--- config.mk ---
export PLATFORM = ihp-sg13g2
export DESIGN_NAME = ram_arbiter_flat
export DESIGN_NICKNAME = d
export VERILOG_FILES = /design/src/rtl/ram_arb_pkg.sv /design/src/rtl/ram_arbiter_if.sv /design/src/rtl/ram_arb_rr.sv /design/src/rtl/ram_arbiter.sv /design/src/flat_wrapper.sv
export SDC_FILE = /design/constraint.sdc
export NUM_CORES = 1
export LEC_CHECK = 0
export BUFFER_PORTS_ARGS = -buffer_cell sg13g2_buf_1
export CAP_MARGIN = 30
export CORE_ASPECT_RATIO = 1.2
export CORE_MARGIN = 22
export CORE_UTILIZATION = 50
export CTS_BUF_LIST = sg13g2_buf_4
export DETAILED_ROUTE_END_ITERATION = 7
export PLACE_DENSITY = 0.9
export RECOVER_POWER = 25
export SYNTH_ARGS = -nofsm -noshare
export SYNTH_HDL_FRONTEND = slang
export SYNTH_HIERARCHICAL = 1
export SYNTH_SLANG_ARGS = --single-unit
--- constraint.sdc ---
create_clock -name CLK -period 1.4 [get_ports CLK]
set_clock_uncertainty 0.1 [all_clocks]
set_input_delay 0 -clock CLK [delete_from_list [all_inputs] [get_ports CLK]]
set_output_delay 0 -clock CLK [all_outputs]
set_load 0.01 [all_outputs]
--- src/rtl/ram_arb_pkg.sv ---
// Shared definitions for the two-port RAM arbiter: default sizes and the
// bus-owner encoding used by the round-robin burst arbiter.
package ram_arb_pkg;

    localparam int DEFAULT_WIDTH     = 32;
    localparam int DEFAULT_MAX_BURST = 4;

    // Port that currently holds the bus for burst counting.
    typedef enum logic {
        OWN0 = 1'b0,
        OWN1 = 1'b1
    } owner_t;

endpackage

--- src/rtl/ram_arbiter_if.sv ---
// Bus bundle between the two requesting ports, the arbiter and the RAM.
// The arbiter sits on the slave modport; the client/RAM side uses master.
interface ram_arbiter_if #(
    parameter int WIDTH = ram_arb_pkg::DEFAULT_WIDTH
) ();

    // Port 0
    logic             P0_REQ;
    logic             P0_WE;
    logic [WIDTH-1:0] P0_ADDRESS;
    logic [WIDTH-1:0] P0_WD;
    logic             P0_GNT;
    logic [WIDTH-1:0] P0_RD;
    logic             P0_RVALID;

    // Port 1
    logic             P1_REQ;
    logic             P1_WE;
    logic [WIDTH-1:0] P1_ADDRESS;
    logic [WIDTH-1:0] P1_WD;
    logic             P1_GNT;
    logic [WIDTH-1:0] P1_RD;
    logic             P1_RVALID;

    // RAM side (asynchronous read)
    logic             RAM_WE;
    logic [WIDTH-1:0] RAM_ADDRESS;
    logic [WIDTH-1:0] RAM_WD;
    logic [WIDTH-1:0] RAM_RD;

    modport master (
        output P0_REQ, P0_WE, P0_ADDRESS, P0_WD,
        input  P0_GNT, P0_RD, P0_RVALID,
        output P1_REQ, P1_WE, P1_ADDRESS, P1_WD,
        input  P1_GNT, P1_RD, P1_RVALID,
        input  RAM_WE, RAM_ADDRESS, RAM_WD,
        output RAM_RD
    );

    modport slave (
        input  P0_REQ, P0_WE, P0_ADDRESS, P0_WD,
        output P0_GNT, P0_RD, P0_RVALID,
        input  P1_REQ, P1_WE, P1_ADDRESS, P1_WD,
        output P1_GNT, P1_RD, P1_RVALID,
        output RAM_WE, RAM_ADDRESS, RAM_WD,
        input  RAM_RD
    );

endinterface

--- src/rtl/ram_arb_rr.sv ---
// Burst-limited round-robin arbiter: tracks the bus owner and how many
// consecutive grants it has taken, and produces the combinational grants.
module ram_arb_rr
    import ram_arb_pkg::*;
#(
    parameter int MAX_BURST = DEFAULT_MAX_BURST
) (
    input  logic CLK,
    input  logic RST_N,
    input  logic req0,
    input  logic req1,
    output logic gnt0,
    output logic gnt1
);

    localparam int CW = $clog2(MAX_BURST + 1);

    owner_t        owner;
    logic [CW-1:0] cnt;
    // Cleared by reset: the owner left by reset has no burst in progress,
    // so the first contention goes to P0 instead of extending P1.
    logic          burst_live;
    logic          owner_keeps;

    // Grant decision: a lone requester always wins; on contention the owner
    // keeps the bus until its burst is exhausted.
    always_comb begin
        // NOTE: every output gets a default first so no path leaves it unassigned (no latch).
        gnt0        = 1'b0;
        gnt1        = 1'b0;
        owner_keeps = burst_live && (cnt < CW'(MAX_BURST));
        if (RST_N) begin
            if (req0 && req1) begin
                if (owner_keeps) begin
                    gnt0 = (owner == OWN0);
                    gnt1 = (owner == OWN1);
                end else begin
                    gnt0 = (owner == OWN1);
                    gnt1 = (owner == OWN0);
                end
            end else begin
                gnt0 = req0;
                gnt1 = req1;
            end
        end
    end

    // Owner/burst-count update on every accepted transfer.
    always_ff @(posedge CLK) begin
        // NOTE: state registers use non-blocking assignment so all flops update together.
        if (!RST_N) begin
            owner      <= OWN1;
            cnt        <= CW'(1);
            burst_live <= 1'b0;
        end else if (gnt0 || gnt1) begin
            burst_live <= 1'b1;
            if ((gnt0 && owner == OWN0) || (gnt1 && owner == OWN1)) begin
                if (cnt < CW'(MAX_BURST)) begin
                    cnt <= cnt + CW'(1);
                end
            end else begin
                owner <= gnt0 ? OWN0 : OWN1;
                cnt   <= CW'(1);
            end
        end
    end

endmodule

--- src/rtl/ram_arbiter.sv ---
// Two-port arbiter in front of a single asynchronous-read RAM.
// Accept (k) -> registered RAM access (k+1) -> registered read return (k+2).
module ram_arbiter
    import ram_arb_pkg::*;
#(
    parameter int WIDTH     = DEFAULT_WIDTH,
    parameter int MAX_BURST = DEFAULT_MAX_BURST
) (
    input  logic          CLK,
    input  logic          RST_N,
    ram_arbiter_if.slave  bus
);

    logic             gnt0;
    logic             gnt1;
    logic             acc;
    logic             acc_we;
    logic [WIDTH-1:0] acc_addr;
    logic [WIDTH-1:0] acc_wd;

    // Access stage registers (drive the RAM).
    logic             we_q;
    logic             rd_q;
    logic             port_q;
    logic [WIDTH-1:0] addr_q;
    logic [WIDTH-1:0] wd_q;

    // Return stage registers.
    logic             rvalid0_q;
    logic             rvalid1_q;
    logic [WIDTH-1:0] rd0_q;
    logic [WIDTH-1:0] rd1_q;

    ram_arb_rr #(
        .MAX_BURST (MAX_BURST)
    ) u_rr (
        .CLK   (CLK),
        .RST_N (RST_N),
        .req0  (bus.P0_REQ),
        .req1  (bus.P1_REQ),
        .gnt0  (gnt0),
        .gnt1  (gnt1)
    );

    assign bus.P0_GNT = gnt0;
    assign bus.P1_GNT = gnt1;

    // Select the command of whichever port was granted this cycle.
    always_comb begin
        acc      = gnt0 || gnt1;
        acc_we   = bus.P0_WE;
        acc_addr = bus.P0_ADDRESS;
        acc_wd   = bus.P0_WD;
        if (gnt1) begin
            acc_we   = bus.P1_WE;
            acc_addr = bus.P1_ADDRESS;
            acc_wd   = bus.P1_WD;
        end
    end

    // Access stage: register the accepted command; address/data hold when idle.
    always_ff @(posedge CLK) begin
        if (!RST_N) begin
            we_q   <= 1'b0;
            rd_q   <= 1'b0;
            port_q <= 1'b0;
            addr_q <= '0;
            wd_q   <= '0;
        end else begin
            we_q   <= acc && acc_we;
            rd_q   <= acc && !acc_we;
            port_q <= gnt1;
            if (acc) begin
                addr_q <= acc_addr;
            end
            if (acc && acc_we) begin
                wd_q <= acc_wd;
            end
        end
    end

    // A write whose access cycle coincides with reset must not reach the RAM.
    assign bus.RAM_WE      = we_q && RST_N;
    assign bus.RAM_ADDRESS = addr_q;
    assign bus.RAM_WD      = wd_q;

    // Return stage: capture RAM read data for the requesting port and pulse RVALID.
    always_ff @(posedge CLK) begin
        if (!RST_N) begin
            rvalid0_q <= 1'b0;
            rvalid1_q <= 1'b0;
            rd0_q     <= '0;
            rd1_q     <= '0;
        end else begin
            rvalid0_q <= rd_q && !port_q;
            rvalid1_q <= rd_q && port_q;
            if (rd_q && !port_q) begin
                rd0_q <= bus.RAM_RD;
            end
            if (rd_q && port_q) begin
                rd1_q <= bus.RAM_RD;
            end
        end
    end

    assign bus.P0_RVALID = rvalid0_q;
    assign bus.P1_RVALID = rvalid1_q;
    assign bus.P0_RD     = rd0_q;
    assign bus.P1_RD     = rd1_q;

endmodule

--- src/flat_wrapper.sv ---
// flat-port wrapper written by rule: the top's interface ports become plain ports
module ram_arbiter_flat import ram_arb_pkg::*;
#(
    parameter int WIDTH     = DEFAULT_WIDTH,
    parameter int MAX_BURST = DEFAULT_MAX_BURST
)
  (CLK, RST_N, bus_P0_REQ, bus_P0_WE, bus_P0_ADDRESS, bus_P0_WD, bus_P0_GNT, bus_P0_RD, bus_P0_RVALID, bus_P1_REQ, bus_P1_WE, bus_P1_ADDRESS, bus_P1_WD, bus_P1_GNT, bus_P1_RD, bus_P1_RVALID, bus_RAM_WE, bus_RAM_ADDRESS, bus_RAM_WD, bus_RAM_RD);
  ram_arbiter_if #(.WIDTH(WIDTH)) bus_i ();
  input  logic CLK;
  input  logic RST_N;
  input wire logic [$bits(bus_i.P0_REQ)-1:0] bus_P0_REQ;
  input wire logic [$bits(bus_i.P0_WE)-1:0] bus_P0_WE;
  input wire logic [$bits(bus_i.P0_ADDRESS)-1:0] bus_P0_ADDRESS;
  input wire logic [$bits(bus_i.P0_WD)-1:0] bus_P0_WD;
  output wire logic [$bits(bus_i.P0_GNT)-1:0] bus_P0_GNT;
  output wire logic [$bits(bus_i.P0_RD)-1:0] bus_P0_RD;
  output wire logic [$bits(bus_i.P0_RVALID)-1:0] bus_P0_RVALID;
  input wire logic [$bits(bus_i.P1_REQ)-1:0] bus_P1_REQ;
  input wire logic [$bits(bus_i.P1_WE)-1:0] bus_P1_WE;
  input wire logic [$bits(bus_i.P1_ADDRESS)-1:0] bus_P1_ADDRESS;
  input wire logic [$bits(bus_i.P1_WD)-1:0] bus_P1_WD;
  output wire logic [$bits(bus_i.P1_GNT)-1:0] bus_P1_GNT;
  output wire logic [$bits(bus_i.P1_RD)-1:0] bus_P1_RD;
  output wire logic [$bits(bus_i.P1_RVALID)-1:0] bus_P1_RVALID;
  output wire logic [$bits(bus_i.RAM_WE)-1:0] bus_RAM_WE;
  output wire logic [$bits(bus_i.RAM_ADDRESS)-1:0] bus_RAM_ADDRESS;
  output wire logic [$bits(bus_i.RAM_WD)-1:0] bus_RAM_WD;
  input wire logic [$bits(bus_i.RAM_RD)-1:0] bus_RAM_RD;
  assign bus_i.P0_REQ = bus_P0_REQ;
  assign bus_i.P0_WE = bus_P0_WE;
  assign bus_i.P0_ADDRESS = bus_P0_ADDRESS;
  assign bus_i.P0_WD = bus_P0_WD;
  assign bus_P0_GNT = bus_i.P0_GNT;
  assign bus_P0_RD = bus_i.P0_RD;
  assign bus_P0_RVALID = bus_i.P0_RVALID;
  assign bus_i.P1_REQ = bus_P1_REQ;
  assign bus_i.P1_WE = bus_P1_WE;
  assign bus_i.P1_ADDRESS = bus_P1_ADDRESS;
  assign bus_i.P1_WD = bus_P1_WD;
  assign bus_P1_GNT = bus_i.P1_GNT;
  assign bus_P1_RD = bus_i.P1_RD;
  assign bus_P1_RVALID = bus_i.P1_RVALID;
  assign bus_RAM_WE = bus_i.RAM_WE;
  assign bus_RAM_ADDRESS = bus_i.RAM_ADDRESS;
  assign bus_RAM_WD = bus_i.RAM_WD;
  assign bus_i.RAM_RD = bus_RAM_RD;
  ram_arbiter #(.WIDTH(WIDTH), .MAX_BURST(MAX_BURST)) u_core (.CLK(CLK), .RST_N(RST_N), .bus(bus_i));
endmodule
* Word level (Yosys, flattened, before mapping)
Index checks and enable logic that the tools add are counted.
** Operators by class
- Bitwise gates (word level) :: 2
- Equality and inequality tests :: 1
- Order comparisons :: 1
- Add/sub/neg operators :: 1
- Multiplexer cells :: 12
- Reduce and logical (&&, ||, !) cells :: 15
** Operators by type and width (count)
- 32-bit two-way mux :: 2
- 1-bit logical AND :: 9
- 1-bit two-way mux :: 8
- 3-bit two-way mux :: 2
- 2-bit AND reduction :: 2
- 3-bit by 1-bit adder with 3-bit output, second input constant :: 1
- 3-bit less-than comparator, second input constant :: 1
- 1-bit zero test :: 2
- 1-bit logical OR :: 2
- 2-bit inequality test, second input constant :: 1
- 1-bit NOT :: 2
** Storage, ports and cells
- Register bits after elaboration :: 138
- Word-level logic and storage cells :: 44
- Bits of input ports :: 166
- Output and inout port bits :: 133

* Longest topological paths before layout
Gate-level depths: netlist (run 1).
- Depth after elaboration :: 9
- Mapped depth :: 9
- Mapped depth without buffers :: 6

* Hierarchy
Netlist (run 1), hierarchy kept.
** Modules (own cells, without submodules)
- ram_arbiter :: instances 1, area each 12368.8 um2, cells an instance 661
- ram_arb_rr :: instances 1, area each 566.1 um2, cells an instance 38

* Worst setup path after synthesis (run 1)
Ideal clock, no wire load.
- Kind :: reg-to-reg
- Start :: register u_core.u_rr.burst_live
- End :: register u_core.wd_q[22], in the netlist u_core/bus.RAM_WD[22]
- Setup slack :: 72 ps
- Clock period less this slack :: 1328 ps
- Arrival time :: 1100 ps
- Setup time :: 128 ps
- Cell stages (with the launch flop) :: 9
- Cells stage by stage :: dfrbpq_1 > nor2b_1 > mux2_1 > nor2_1 > buf_8 > inv_4 > buf_1 > o21ai_1 > a21oi_1
** Between the ends
- Word-level cells in the longest chain between the ends :: 6
- Elaborated cells between the ends (all ways) :: 11
- Those cells by class :: 8 x mux; 3 x reduce/logical
** RTL lines
- start: declaration :: line ram_arb_rr.sv:22 : logic burst_live;
- start signal: assignment :: line ram_arb_rr.sv:54 : burst_live <= 1'b0;
- start signal: assignment :: line ram_arb_rr.sv:56 : burst_live <= 1'b1;
- 1-bit logical AND (*) :: line ram_arb_rr.sv:31 : owner_keeps = burst_live && (cnt < CW'(MAX_BURST));
- 1-bit two-way mux (*) :: line ram_arb_rr.sv:34 : if (owner_keeps) begin
- 1-bit two-way mux (*) :: line ram_arb_rr.sv:33 : if (req0 && req1) begin
- 1-bit two-way mux (*) :: line ram_arb_rr.sv:32 : if (RST_N) begin
- net bus_P1_GNT :: line flat_wrapper.sv:22 : output wire logic [$bits(bus_i.P1_GNT)-1:0] bus_P1_GNT;
- 1-bit two-way mux or 1-bit logical OR (tied branches) :: line ram_arbiter.sv:54, ram_arbiter.sv:50
- 1-bit logical AND :: line ram_arbiter.sv:76 : if (acc && acc_we) begin
- end signal: assignment :: line ram_arbiter.sv:77 : wd_q <= acc_wd;
- end: declaration :: line ram_arbiter.sv:26 : logic [WIDTH-1:0] wd_q;
The timed path passes the listed nets; every way through them passes the cells marked *.
A chain may end at the register's enable or synchronous reset.

* Worst setup path after layout (run 1)
- Start :: register u_core.u_rr.burst_live
- End :: register u_core.wd_q[14], in the netlist u_core/bus.RAM_WD[14]
** Between the ends
- Word-level cells in the longest chain between the ends :: 6
- Elaborated cells between the ends (all ways) :: 11
- Those cells by class :: 8 x mux; 3 x reduce/logical
** RTL lines (line)
- 1-bit logical AND (*) :: ram_arb_rr.sv:31
- 1-bit two-way mux :: ram_arb_rr.sv:34
- 1-bit two-way mux :: ram_arb_rr.sv:33
- 1-bit two-way mux :: ram_arb_rr.sv:32
- 1-bit two-way mux or 1-bit logical OR (tied branches) :: ram_arbiter.sv:54, ram_arbiter.sv:50
- 1-bit logical AND :: ram_arbiter.sv:76
Every way passes the cells marked *; elsewhere a longest branch is shown, timed or not.

==> flow_summary_export.csv, run 1 <==
group,metric,value,unit
run_status,status,"complete, but fails checks",
run_status,violations,"fanout limit, setup timing",
floorplanning,rows,46,
sta,setup_slack,-0.02710,ns
grt,grt-ovfl-total,0,
final_layout,drive_gt1_share,7.392,%
logic_synthesis,syn_avg_cell_area,18.50,µm²
cts,cts_tree,"done",
power,ir_worst_vdd,0.007203,V
worst_setup_path,path_max_fanout,8,
cts,cts-root-buf,"buf_4",
final_layout,areaGrowthSynthToFinish,53.36,%
final_layout,layout_common_cells,"buf_1 (369), dlygate4sd3_1 (167), tiehi (138), dfrbpq_1 (136), nand2_1 (100)",
sta,hold_viol,0,
worst_setup_path,ff2ff_setup_slack,-0.03,ns
logic_synthesis,synth_cells,699,
grt,track_usage,14.51,%
worst_setup_path,critPathLaunch,"u_core/u_rr/burst_live",
sta,rsz0062_at_grt,"yes",
grt,grt_pass1_wl,66.99,mm
logic_synthesis,synth_area,12930,µm²
cts,cts_buffers,49,
worst_setup_path,criticalPathCategory,"flip-flop to flip-flop",
floorplanning,ioPinCount,299,
worst_setup_path,crit_arrival,1.58,ns
logic_synthesis,yosysSeqAreaShare,52.27,%
grt,grt_busiest_layer,"Metal2",
final_layout,nNetsFinal,1565,
worst_setup_path,crit_required,1.55,ns
final_layout,instances_no_fill,1407,
placed_design,place_area,16130,µm²
logic_synthesis,netlist.top_cell.by_area,"dfrbpq_1",
grt,antenna_found_initial,0,
worst_setup_path,cp-end-kind,"flip-flop",
hold_path,hp-class,"input pin to flip-flop",
power,p_total,9.551,mW
final_layout,multiInputGateArea,5322,µm²
routing,metal4_wirelength,5.597,mm
cts,clock_latency,0.39,ns
logic_synthesis,yosys-top-cells-area,"dfrbpq_1 (52%), mux2_1 (14%), a21oi_1 (6.9%)",
cts,htree_levels,5,
worst_setup_path,r2r-start,"u_core/u_rr/burst_live",
routing,detail_route.wl_per_cell,33.11,µm
final_layout,final_util,77.93,%
sta,setup_viol_count_final,1,
cts,clockBufferDepth,3,
logic_synthesis,synth_seq_cells,138,
routing,drc,0,
placed_design,dp_hpwl,27.55,mm
routing,dr.pass1.iters,5,
routing,drtIter0Drc,723,
sta,tightest_slew,0.3071,ns
logic_synthesis,yosys_warnings,5,
cts,clock-sinks,138,
grt,grt_max_degree,17,
sta,fin_crit_sh,101.9,%
placed_design,finalWeightedCongestion,0.6078,
run,cap_violations,0,
logic_synthesis,synth_cell_types,28,
floorplanning,die_x,190.8,µm
floorplanning,tap_cells,0,
sta,drv_fanout,1,
routing,wl_metal2,23.18,mm
placed_design,dp_cells,1175,
routing,wl_metal3,17.80,mm
placed_design,pre_cts_ws,-0.03814,ns
worst_setup_path,crit_path_start_kind,"flip-flop",
grt,grt_pass1_vias,8301,
grt,use_metal4,3.022,%
floorplanning,fp.dieH,220.2,µm
grt,use_metal3,18.74,%
routing,vias,8636,
power,leakage,541.9,nW
final_layout,n_antenna_cell,0,
sta,layout_min_cycle_time,1.427,ns
logic_synthesis,yosysTopAreaCellShare,52.27,%
floorplanning,start_util,50.81,%
final_layout,final_area,19840,µm²
routing,wirelength,46.59,mm
final_layout,fill_cells,868,
cts,clk_pin_slew_worst_paths,0.05,ns
sta,timing.slew.headroom,87.75,%
floorplanning,die_area,42020,µm²
grt,grt_use_metal2,39.07,%
sta,max_freq,0.7007,GHz
hold_path,min_from,"bus_P1_ADDRESS[24]",
final_layout,final_common_cell,"buf_1",
logic_synthesis,synth_flop_cell,"dfrbpq_1",
routing,vias_per_cell,6.138,
floorplanning,fp.coreArea,25460,µm²
final_layout,seq_area,6764,µm²
power,p_per_area,481.5,nW/µm²
routing,ant_nets,0,
placed_design,io_buffers,298,
sta,maxSlewViolCount,0,
cell families after synthesis:
group | Yosys count | share of synthesized area [%]
xor+xnor | 1 | 0.1122
flops | 138 | 52.27
mux | 98 | 13.76
simple gates | 189 | 11.99
other cells | 2 | 0.1122
buf+inv | 69 | 6.691
compound gates | 202 | 15.07
state kept, by name, indices dropped and copies added (netlist names):
name and cells:
u_core/u_rr/burst_live 1, u_core/u_rr/owner 1, u_core/bus.RAM_WD 32, u_core/we_q 1, u_core/bus.P0_RD 32, u_core/u_rr/cnt 3, u_core/bus.RAM_ADDRESS 32, u_core/bus.P1_RD 32
u_core/bus.P1_RVALID 1, u_core/rd_q 1, u_core/port_q 1, u_core/bus.P0_RVALID 1
final cells by class:
cell class | count | area share (%)
sequential | 138 | 34.10
timing repair buffer | 576 | 29.95
multi-input combinational | 490 | 26.83
tie | 138 | 5.049
clock buffer | 49 | 3.585
clock inverter | 10 | 0.2744
inverter | 6 | 0.2195
where the power goes:
group	total [mW]	internal, mW	switching (mW)
registers	5.66	5.56	0.0960
logic	1.39	0.731	0.660
clock network	2.50	1.30	1.20
total	9.55	7.60	1.95
metrics by stage:
step	TNS, ns	hold slack [ns]
floorplan	0	-0.03464
global placement	0	0.07128
detailed placement	-0.5588	0.07652
CTS	0	0.04778
global route	-0.2218	0.04458
finish	-0.02710	0.06403
per-layer routing:
layer   share of wire, %  up-vias
Metal5             0.028        -
Metal2                50     4127
Metal1                 -     3809
Metal3                38      693
Metal4                12        7
worst max-delay path: stages, from the launching register on:
cell	delay, ns
dfrbpq_2	0.19
nor2b_2	0.13
xnor2_1	0.15
a21oi_2	0.11
buf_2	0.11
buf_8	0.09
buf_2	0.09
a21o_1	0.12
o21ai_1	0.08
a21oi_1	0.11
worst paths after layout:
check,end,cells past startpoint
worst max register to register,u_core/bus.RAM_WD[14],9
worst max-delay path,u_core/bus.RAM_WD[14],9
worst min register to register,u_core/bus.P1_RD[29],2
worst min-delay path,u_core/bus.RAM_ADDRESS[24],4
timing repair:
action | CTS | global route
hold endpoints to repair | 135 | 0
setup endpoints to repair | 54 | 48
gates resized for setup | 11 | 23
hold buffers | 167 | 0
setup buffers | 2 | 4
pin swaps | 0 | 4
synthesized netlist by cell type (2+ instances only):
cell type	number
buf_16	3
mux2_1	97
nand2_1	101
dfrbpq_1	138
inv_1	4
nor2b_1	3
nor2_1	5
a21o_1	32
nand3_1	33
a21oi_1	99
nand2_2	2
buf_2	11
o21ai_1	71
and2_1	36
buf_4	7
inv_4	2
buf_1	31
buf_8	11
tiehi	2
nand2b_1	3
Power figures use the tool's default switching activity.
==> inputs of run 2 (changes only) <==
--- a/config.mk
+++ b/config.mk
@@ -5,6 +5,7 @@
 export SDC_FILE = /design/constraint.sdc
 export NUM_CORES = 1
 export LEC_CHECK = 0
+export ABC_AREA = 1
 export BUFFER_PORTS_ARGS = -buffer_cell sg13g2_buf_1
 export CAP_MARGIN = 30
 export CORE_ASPECT_RATIO = 1.2
@@ -12,7 +13,7 @@
 export CORE_UTILIZATION = 50
 export CTS_BUF_LIST = sg13g2_buf_4
 export DETAILED_ROUTE_END_ITERATION = 7
-export PLACE_DENSITY = 0.9
+export PLACE_DENSITY = 0.91
 export RECOVER_POWER = 25
 export SYNTH_ARGS = -nofsm -noshare
 export SYNTH_HDL_FRONTEND = slang
==> flow_summary_export.csv, run 2 <==
group,metric,value,unit
run_status,status,"complete, but fails checks",
run_status,violations,"fanout limit, setup timing",
logic_synthesis,synth_seq_cells,138,
grt,antenna_found_initial,0,
floorplanning,ioPinCount,299,
floorplanning,fp.coreArea,24170,µm²
logic_synthesis,synth_cells,732,
final_layout,drive_gt1_share,20.03,%
placed_design,finalWeightedCongestion,0.6409,
routing,drc,0,
worst_setup_path,crit_required,1.58,ns
cts,clock-sinks,138,
grt,grt_pass1_vias,8458,
floorplanning,rows,45,
floorplanning,start_util,50.47,%
logic_synthesis,synth_cell_types,24,
sta,tightest_slew,0.3047,ns
logic_synthesis,yosys_warnings,5,
routing,ant_nets,0,
routing,dr.pass1.iters,5,
logic_synthesis,yosysSeqAreaShare,55.44,%
worst_setup_path,path_max_fanout,7,
cts,cts-root-buf,"buf_4",
routing,drtIter0Drc,1171,
routing,vias_per_cell,6.559,
worst_setup_path,cp-end-kind,"flip-flop",
sta,hold_viol,0,
hold_path,hp-class,"input pin to flip-flop",
sta,timing.slew.headroom,87.85,%
cts,cts_tree,"done",
sta,drv_fanout,1,
logic_synthesis,yosys.cell_count.top_type,"dfrbpq_1",
sta,max_freq,0.6026,GHz
run,cap_violations,0,
power,ir_worst_vdd,0.009151,V
power,leakage,472.0,nW
final_layout,n_antenna_cell,0,
sta,finalSetupTns,-11.79,ns
routing,wirelength,56.45,mm
sta,rsz0062_at_grt,"yes",
power,p_per_area,488.8,nW/µm²
final_layout,layout_common_cells,"buf_1 (382), dlygate4sd3_1 (168), tiehi (138), dfrbpq_1 (135), nand2_2 (120)",
placed_design,dp_hpwl,25.79,mm
placed_design,dp_cells,1219,
grt,track_usage,16.27,%
logic_synthesis,synth_flop_cell,"dfrbpq_1",
worst_setup_path,criticalPathCategory,"flip-flop to flip-flop",
grt,grt-ovfl-total,0,
logic_synthesis,netlist.top_cell.by_area,"dfrbpq_1",
power,p_total,10.14,mW
floorplanning,fp.dieH,215.1,µm
logic_synthesis,yosys-top-cells-area,"dfrbpq_1 (55%), a21oi_1 (9.6%), nand2_2 (7.5%)",
logic_synthesis,synth_area,12200,µm²
final_layout,areaGrowthSynthToFinish,70.11,%
final_layout,nNetsFinal,1641,
placed_design,io_buffers,298,
routing,detail_route.wl_per_cell,38.06,µm
cts,clk_pin_slew_worst_paths,0.05,ns
floorplanning,tap_cells,0,
sta,setup_viol_count_final,69,
sta,layout_min_cycle_time,1.660,ns
grt,grt_max_degree,17,
final_layout,instances_no_fill,1483,
cts,clockBufferDepth,3,
sta,setup_slack,-0.2596,ns
grt,grt_pass1_wl,69.65,mm
logic_synthesis,syn_avg_cell_area,16.66,µm²
logic_synthesis,yosysTopAreaCellShare,55.44,%
cts,htree_levels,5,
logic_synthesis,synth_common_cells,"dfrbpq_1 (138), a21oi_1 (129), nand2_2 (84)",
floorplanning,die_area,40130,µm²
cts,cts_buffers,49,
floorplanning,die_x,186.6,µm
cts,clock_latency,0.39,ns
worst_setup_path,crit_arrival,1.84,ns
worst_setup_path,crit_path_start_kind,"flip-flop",
routing,vias,9727,
final_layout,final_common_cell,"buf_1",
sta,fin_crit_sh,118.5,%
sta,maxSlewViolCount,0,
[run 2: cell type report]
| type | instances | area, µm² |
|---|---|---|
| tie | 138 | 1002 |
| timing repair buffer | 607 | 7078 |
| sequential | 138 | 6766 |
| clock inverter | 10 | 54.43 |
| fill | 580 | 3420 |
| multi-input combinational | 463 | 4678 |
| inverter | 78 | 459.0 |
| clock buffer | 49 | 711.2 |
[run 2: cell families after synthesis]
logic type	after synthesis	share of synthesized area, %
other cells	2	0.1190
buf+inv	129	8.376
compound gates	227	17.40
xor+xnor	1	0.1190
flops	138	55.44
simple gates	235	18.55
[run 2: path summary, 6_finish.rpt]
path	to	from	cells past startpoint	slack [ns]
worst max register to register	u_core/bus.RAM_WD[30]	u_core/u_rr/cnt[2]	15	-0.26
worst max-delay path	u_core/bus.RAM_WD[30]	u_core/u_rr/cnt[2]	15	-0.26
worst min register to register	u_core/bus.RAM_ADDRESS[6]	u_core/bus.RAM_ADDRESS[6]	2	0.23
worst min-delay path	u_core/bus.P1_RD[22]	bus_RAM_RD[22]	4	0.07
[run 2: report_power, final]
| part | internal (mW) | switching (mW) |
|---|---|---|
| logic | 0.898 | 0.957 |
| registers | 5.61 | 0.116 |
| clock network | 1.30 | 1.26 |
| total | 7.81 | 2.33 |
[run 2: timing repair]
item                       in CTS  in global routing
setup endpoints to repair      51                 73
cloned                          0                  0
gates resized for setup        34                116
hold endpoints to repair      136                  0
setup buffers                  11                 28
pin swaps                       3                 23
hold buffers                  169                  0
[run 2: per-layer routing]
layer   share of wire [%]  routed length [µm]  up-vias  global-route usage, %
Metal5               0.23                 128        -                      0
Metal4                 19               10930       34                  4.942
Metal3                 37               20830     1237                  20.13
Metal2                 44               24560     4598                  43.35
Metal1                  -                   -     3858                      -
[run 2: through the flow]
step           hold WS, ns  setup slack [ns]  utilization (%)  cell area (µm²)
6_report           0.07131           -0.2596            85.85            20750
5_1_grt            0.05265           -0.2762            85.85            20750
4_1_cts            0.04598          -0.04593            81.70            19740
3_5_place_dp       0.07931           -0.1520            65.64            15860
3_3_place_gp       0.07620           0.02305            65.55            15840
2_1_floorplan     -0.01530           0.08572                -            13180
[run 2: worst max-delay path, cell delays in order, from the launching register on]
cell,delay [ns]
dfrbpq_2,0.21
inv_4,0.03
nand2_2,0.05
nand2_2,0.05
nand3_1,0.11
and2_2,0.13
buf_8,0.09
buf_16,0.08
inv_8,0.02
nand2_2,0.07
buf_1,0.11
a21oi_2,0.08
buf_8,0.13
buf_1,0.10
nand2_2,0.07
nor2b_2,0.11
==> inputs of run 3 (changes only) <==
--- a/config.mk
+++ b/config.mk
@@ -13,6 +13,7 @@
 export CORE_UTILIZATION = 50
 export CTS_BUF_LIST = sg13g2_buf_4
 export DETAILED_ROUTE_END_ITERATION = 7
+export GPL_TIMING_DRIVEN = 0
 export PLACE_DENSITY = 0.91
 export RECOVER_POWER = 25
 export SYNTH_ARGS = -nofsm -noshare
==> flow_summary_export.csv, run 3 (synthesis results as in run 2) <==
group,metric,value,unit
sta,layout_min_cycle_time,1.657,ns
worst_setup_path,path_max_fanout,8,
placed_design,io_buffers,298,
run,cap_violations,0,
floorplanning,ioPinCount,299,
floorplanning,fp.dieH,215.1,µm
floorplanning,start_util,50.47,%
sta,drv_fanout,1,
power,p_total,10.08,mW
power,ir_worst_vdd,0.009038,V
cts,clock_latency,0.39,ns
sta,fin_crit_sh,118.4,%
final_layout,final_common_cell,"buf_1",
grt,grt-ovfl-total,0,
worst_setup_path,path_cells,"inv_1 -> nand2_2 -> nand3_1 -> and2_2 -> buf_16 -> buf_16 -> inv_8 -> nand2_2 -> nand2_2 -> nand2_2 -> buf_8 -> buf_16 -> nand2_2 -> nand2_2 -> nor2b_2",
hold_path,hp-class,"input pin to flip-flop",
final_layout,n_antenna_cell,0,
worst_setup_path,criticalPathCategory,"flip-flop to flip-flop",
final_layout,final_area,20470,µm²
placed_design,finalWeightedCongestion,0.6186,
sta,timing.hold.ws,0.02358,ns
cts,cts_tree,"done",
sta,setup_viol_count_final,71,
cts,hold_buffers,166,
worst_setup_path,crit_arrival,1.82,ns
floorplanning,die_x,186.6,µm
routing,vias_per_cell,6.433,
worst_setup_path,slowest_stage,"dfrbpq_2",
grt,track_usage,16.54,%
floorplanning,die_area,40130,µm²
worst_setup_path,cp-end-kind,"flip-flop",
routing,dr.pass1.iters,5,
run_status,violations,"fanout limit, setup timing",
power,leakage,471.4,nW
final_layout,layout_common_cells,"buf_1 (351), dlygate4sd3_1 (166), tiehi (138), dfrbpq_1 (135), a21oi_1 (116)",
placed_design,dp_hpwl,27.81,mm
cts,clk_pin_slew_worst_paths,0.05,ns
sta,tightest_slew,0.2981,ns
final_layout,instances_no_fill,1476,
sta,rsz0062_at_grt,"yes",
power,p_per_area,492.5,nW/µm²
sta,timing.slew.headroom,88.11,%
sta,finalSetupTns,-12.79,ns
cts,clock-sinks,138,
worst_setup_path,cp_slowest_stage_delay,0.21,ns
grt,grt_max_degree,17,
routing,detail_route.wl_per_cell,37.46,µm
grt,antenna_found_initial,0,
grt,grt_pass1_vias,8681,
worst_setup_path,crit_path_start_kind,"flip-flop",
floorplanning,rows,45,
worst_setup_path,cp_common_cell,"nand2_2",
routing,drc,0,
cts,cts_buffers,49,
final_layout,areaGrowthSynthToFinish,67.81,%
worst_setup_path,crit_required,1.56,ns
sta,hold_viol,0,
floorplanning,fp.coreArea,24170,µm²
sta,setup_slack,-0.2573,ns
final_layout,nNetsFinal,1634,
cts,cts-root-buf,"buf_4",
routing,drtIter0Drc,1120,
placed_design,dp_cells,1217,
cts,htree_levels,5,
routing,vias,9495,
grt,grt_pass1_wl,70.88,mm
final_layout,drive_gt1_share,19.38,%
cts,clockBufferDepth,3,
sta,max_freq,0.6034,GHz
placed_design,place_area,15720,µm²
run_status,status,"complete, but fails checks",
sta,maxSlewViolCount,0,
routing,wirelength,55.30,mm
routing,ant_nets,0,
floorplanning,tap_cells,0,
-- run 3: cell count changes in the layout (fill, tap and decap cells not counted), moves of 2 or more --
cell and delta:
a21oi_1 +11, a21oi_2 -11, buf_1 -31, buf_16 -5, buf_2 +24, buf_4 +3
buf_8 +4, dlygate4sd3_1 -2, inv_1 +3, inv_4 -2, nand2_1 +24, nand2_2 -24
-- run 3: path summary, 6_finish.rpt --
kind / endpoint / depth (start not counted) / slack, ns / from
setup / recovery: u_core/bus.RAM_WD[16] / 15 / -0.26 / u_core/u_rr/owner
hold / removal: u_core/bus.RAM_WD[26] / 6 / 0.02 / bus_P0_WE
setup reg to reg: u_core/bus.RAM_WD[16] / 15 / -0.26 / u_core/u_rr/owner
hold reg to reg: u_core/bus.P1_RVALID / 2 / 0.21 / u_core/rd_q
-- run 3: power breakdown --
group          total [mW]  switching, mW  internal (mW)
registers            5.71          0.102           5.61
clock network        2.56           1.26           1.30
logic                1.80          0.920          0.884
-- run 3: cell type report --
class	instances	area, µm²
Fill cell	658	3701
Tie cell	138	1002
Inverter	78	446.3
Sequential cell	138	6766
Multi-Input combinational cell	463	4538
Timing Repair Buffer	550	6169
Buffer	50	780.2
Clock inverter	10	54.43
Clock buffer	49	711.2
-- run 3: metal layers --
layer | GRT usage [%] | routed length, µm | up-vias
Metal3 | 20.56 | 19760 | 1175
Metal5 | 0 | 138 | -
Metal4 | 4.908 | 10740 | 17
Metal2 | 44.08 | 24660 | 4459
Metal1 | - | - | 3844
-- run 3: stage by stage --
stage | setup slack (ns) | util [%]
floorplan | 0.08572 | -
global placement | -0.03671 | 63.50
detailed placement | -0.6807 | 65.03
CTS | -0.06208 | 82.38
global route | -0.2927 | 84.68
finish | -0.2573 | 84.68
-- run 3: critical path, delay by kind of cell (launching register included) --
kind / cells / cell delay [ns]
simple gates: 9 / 0.76
flops: 1 / 0.21
buf+inv: 6 / 0.47
-- run 3: repair_timing --
action / 4_1_cts / 5_1_grt
gates resized for setup: 76 / 68
endpoints found under the setup margin: 68 / 89
pin swaps: 4 / 17
setup buffers: 30 / 9
hold endpoints to repair: 133 / 3
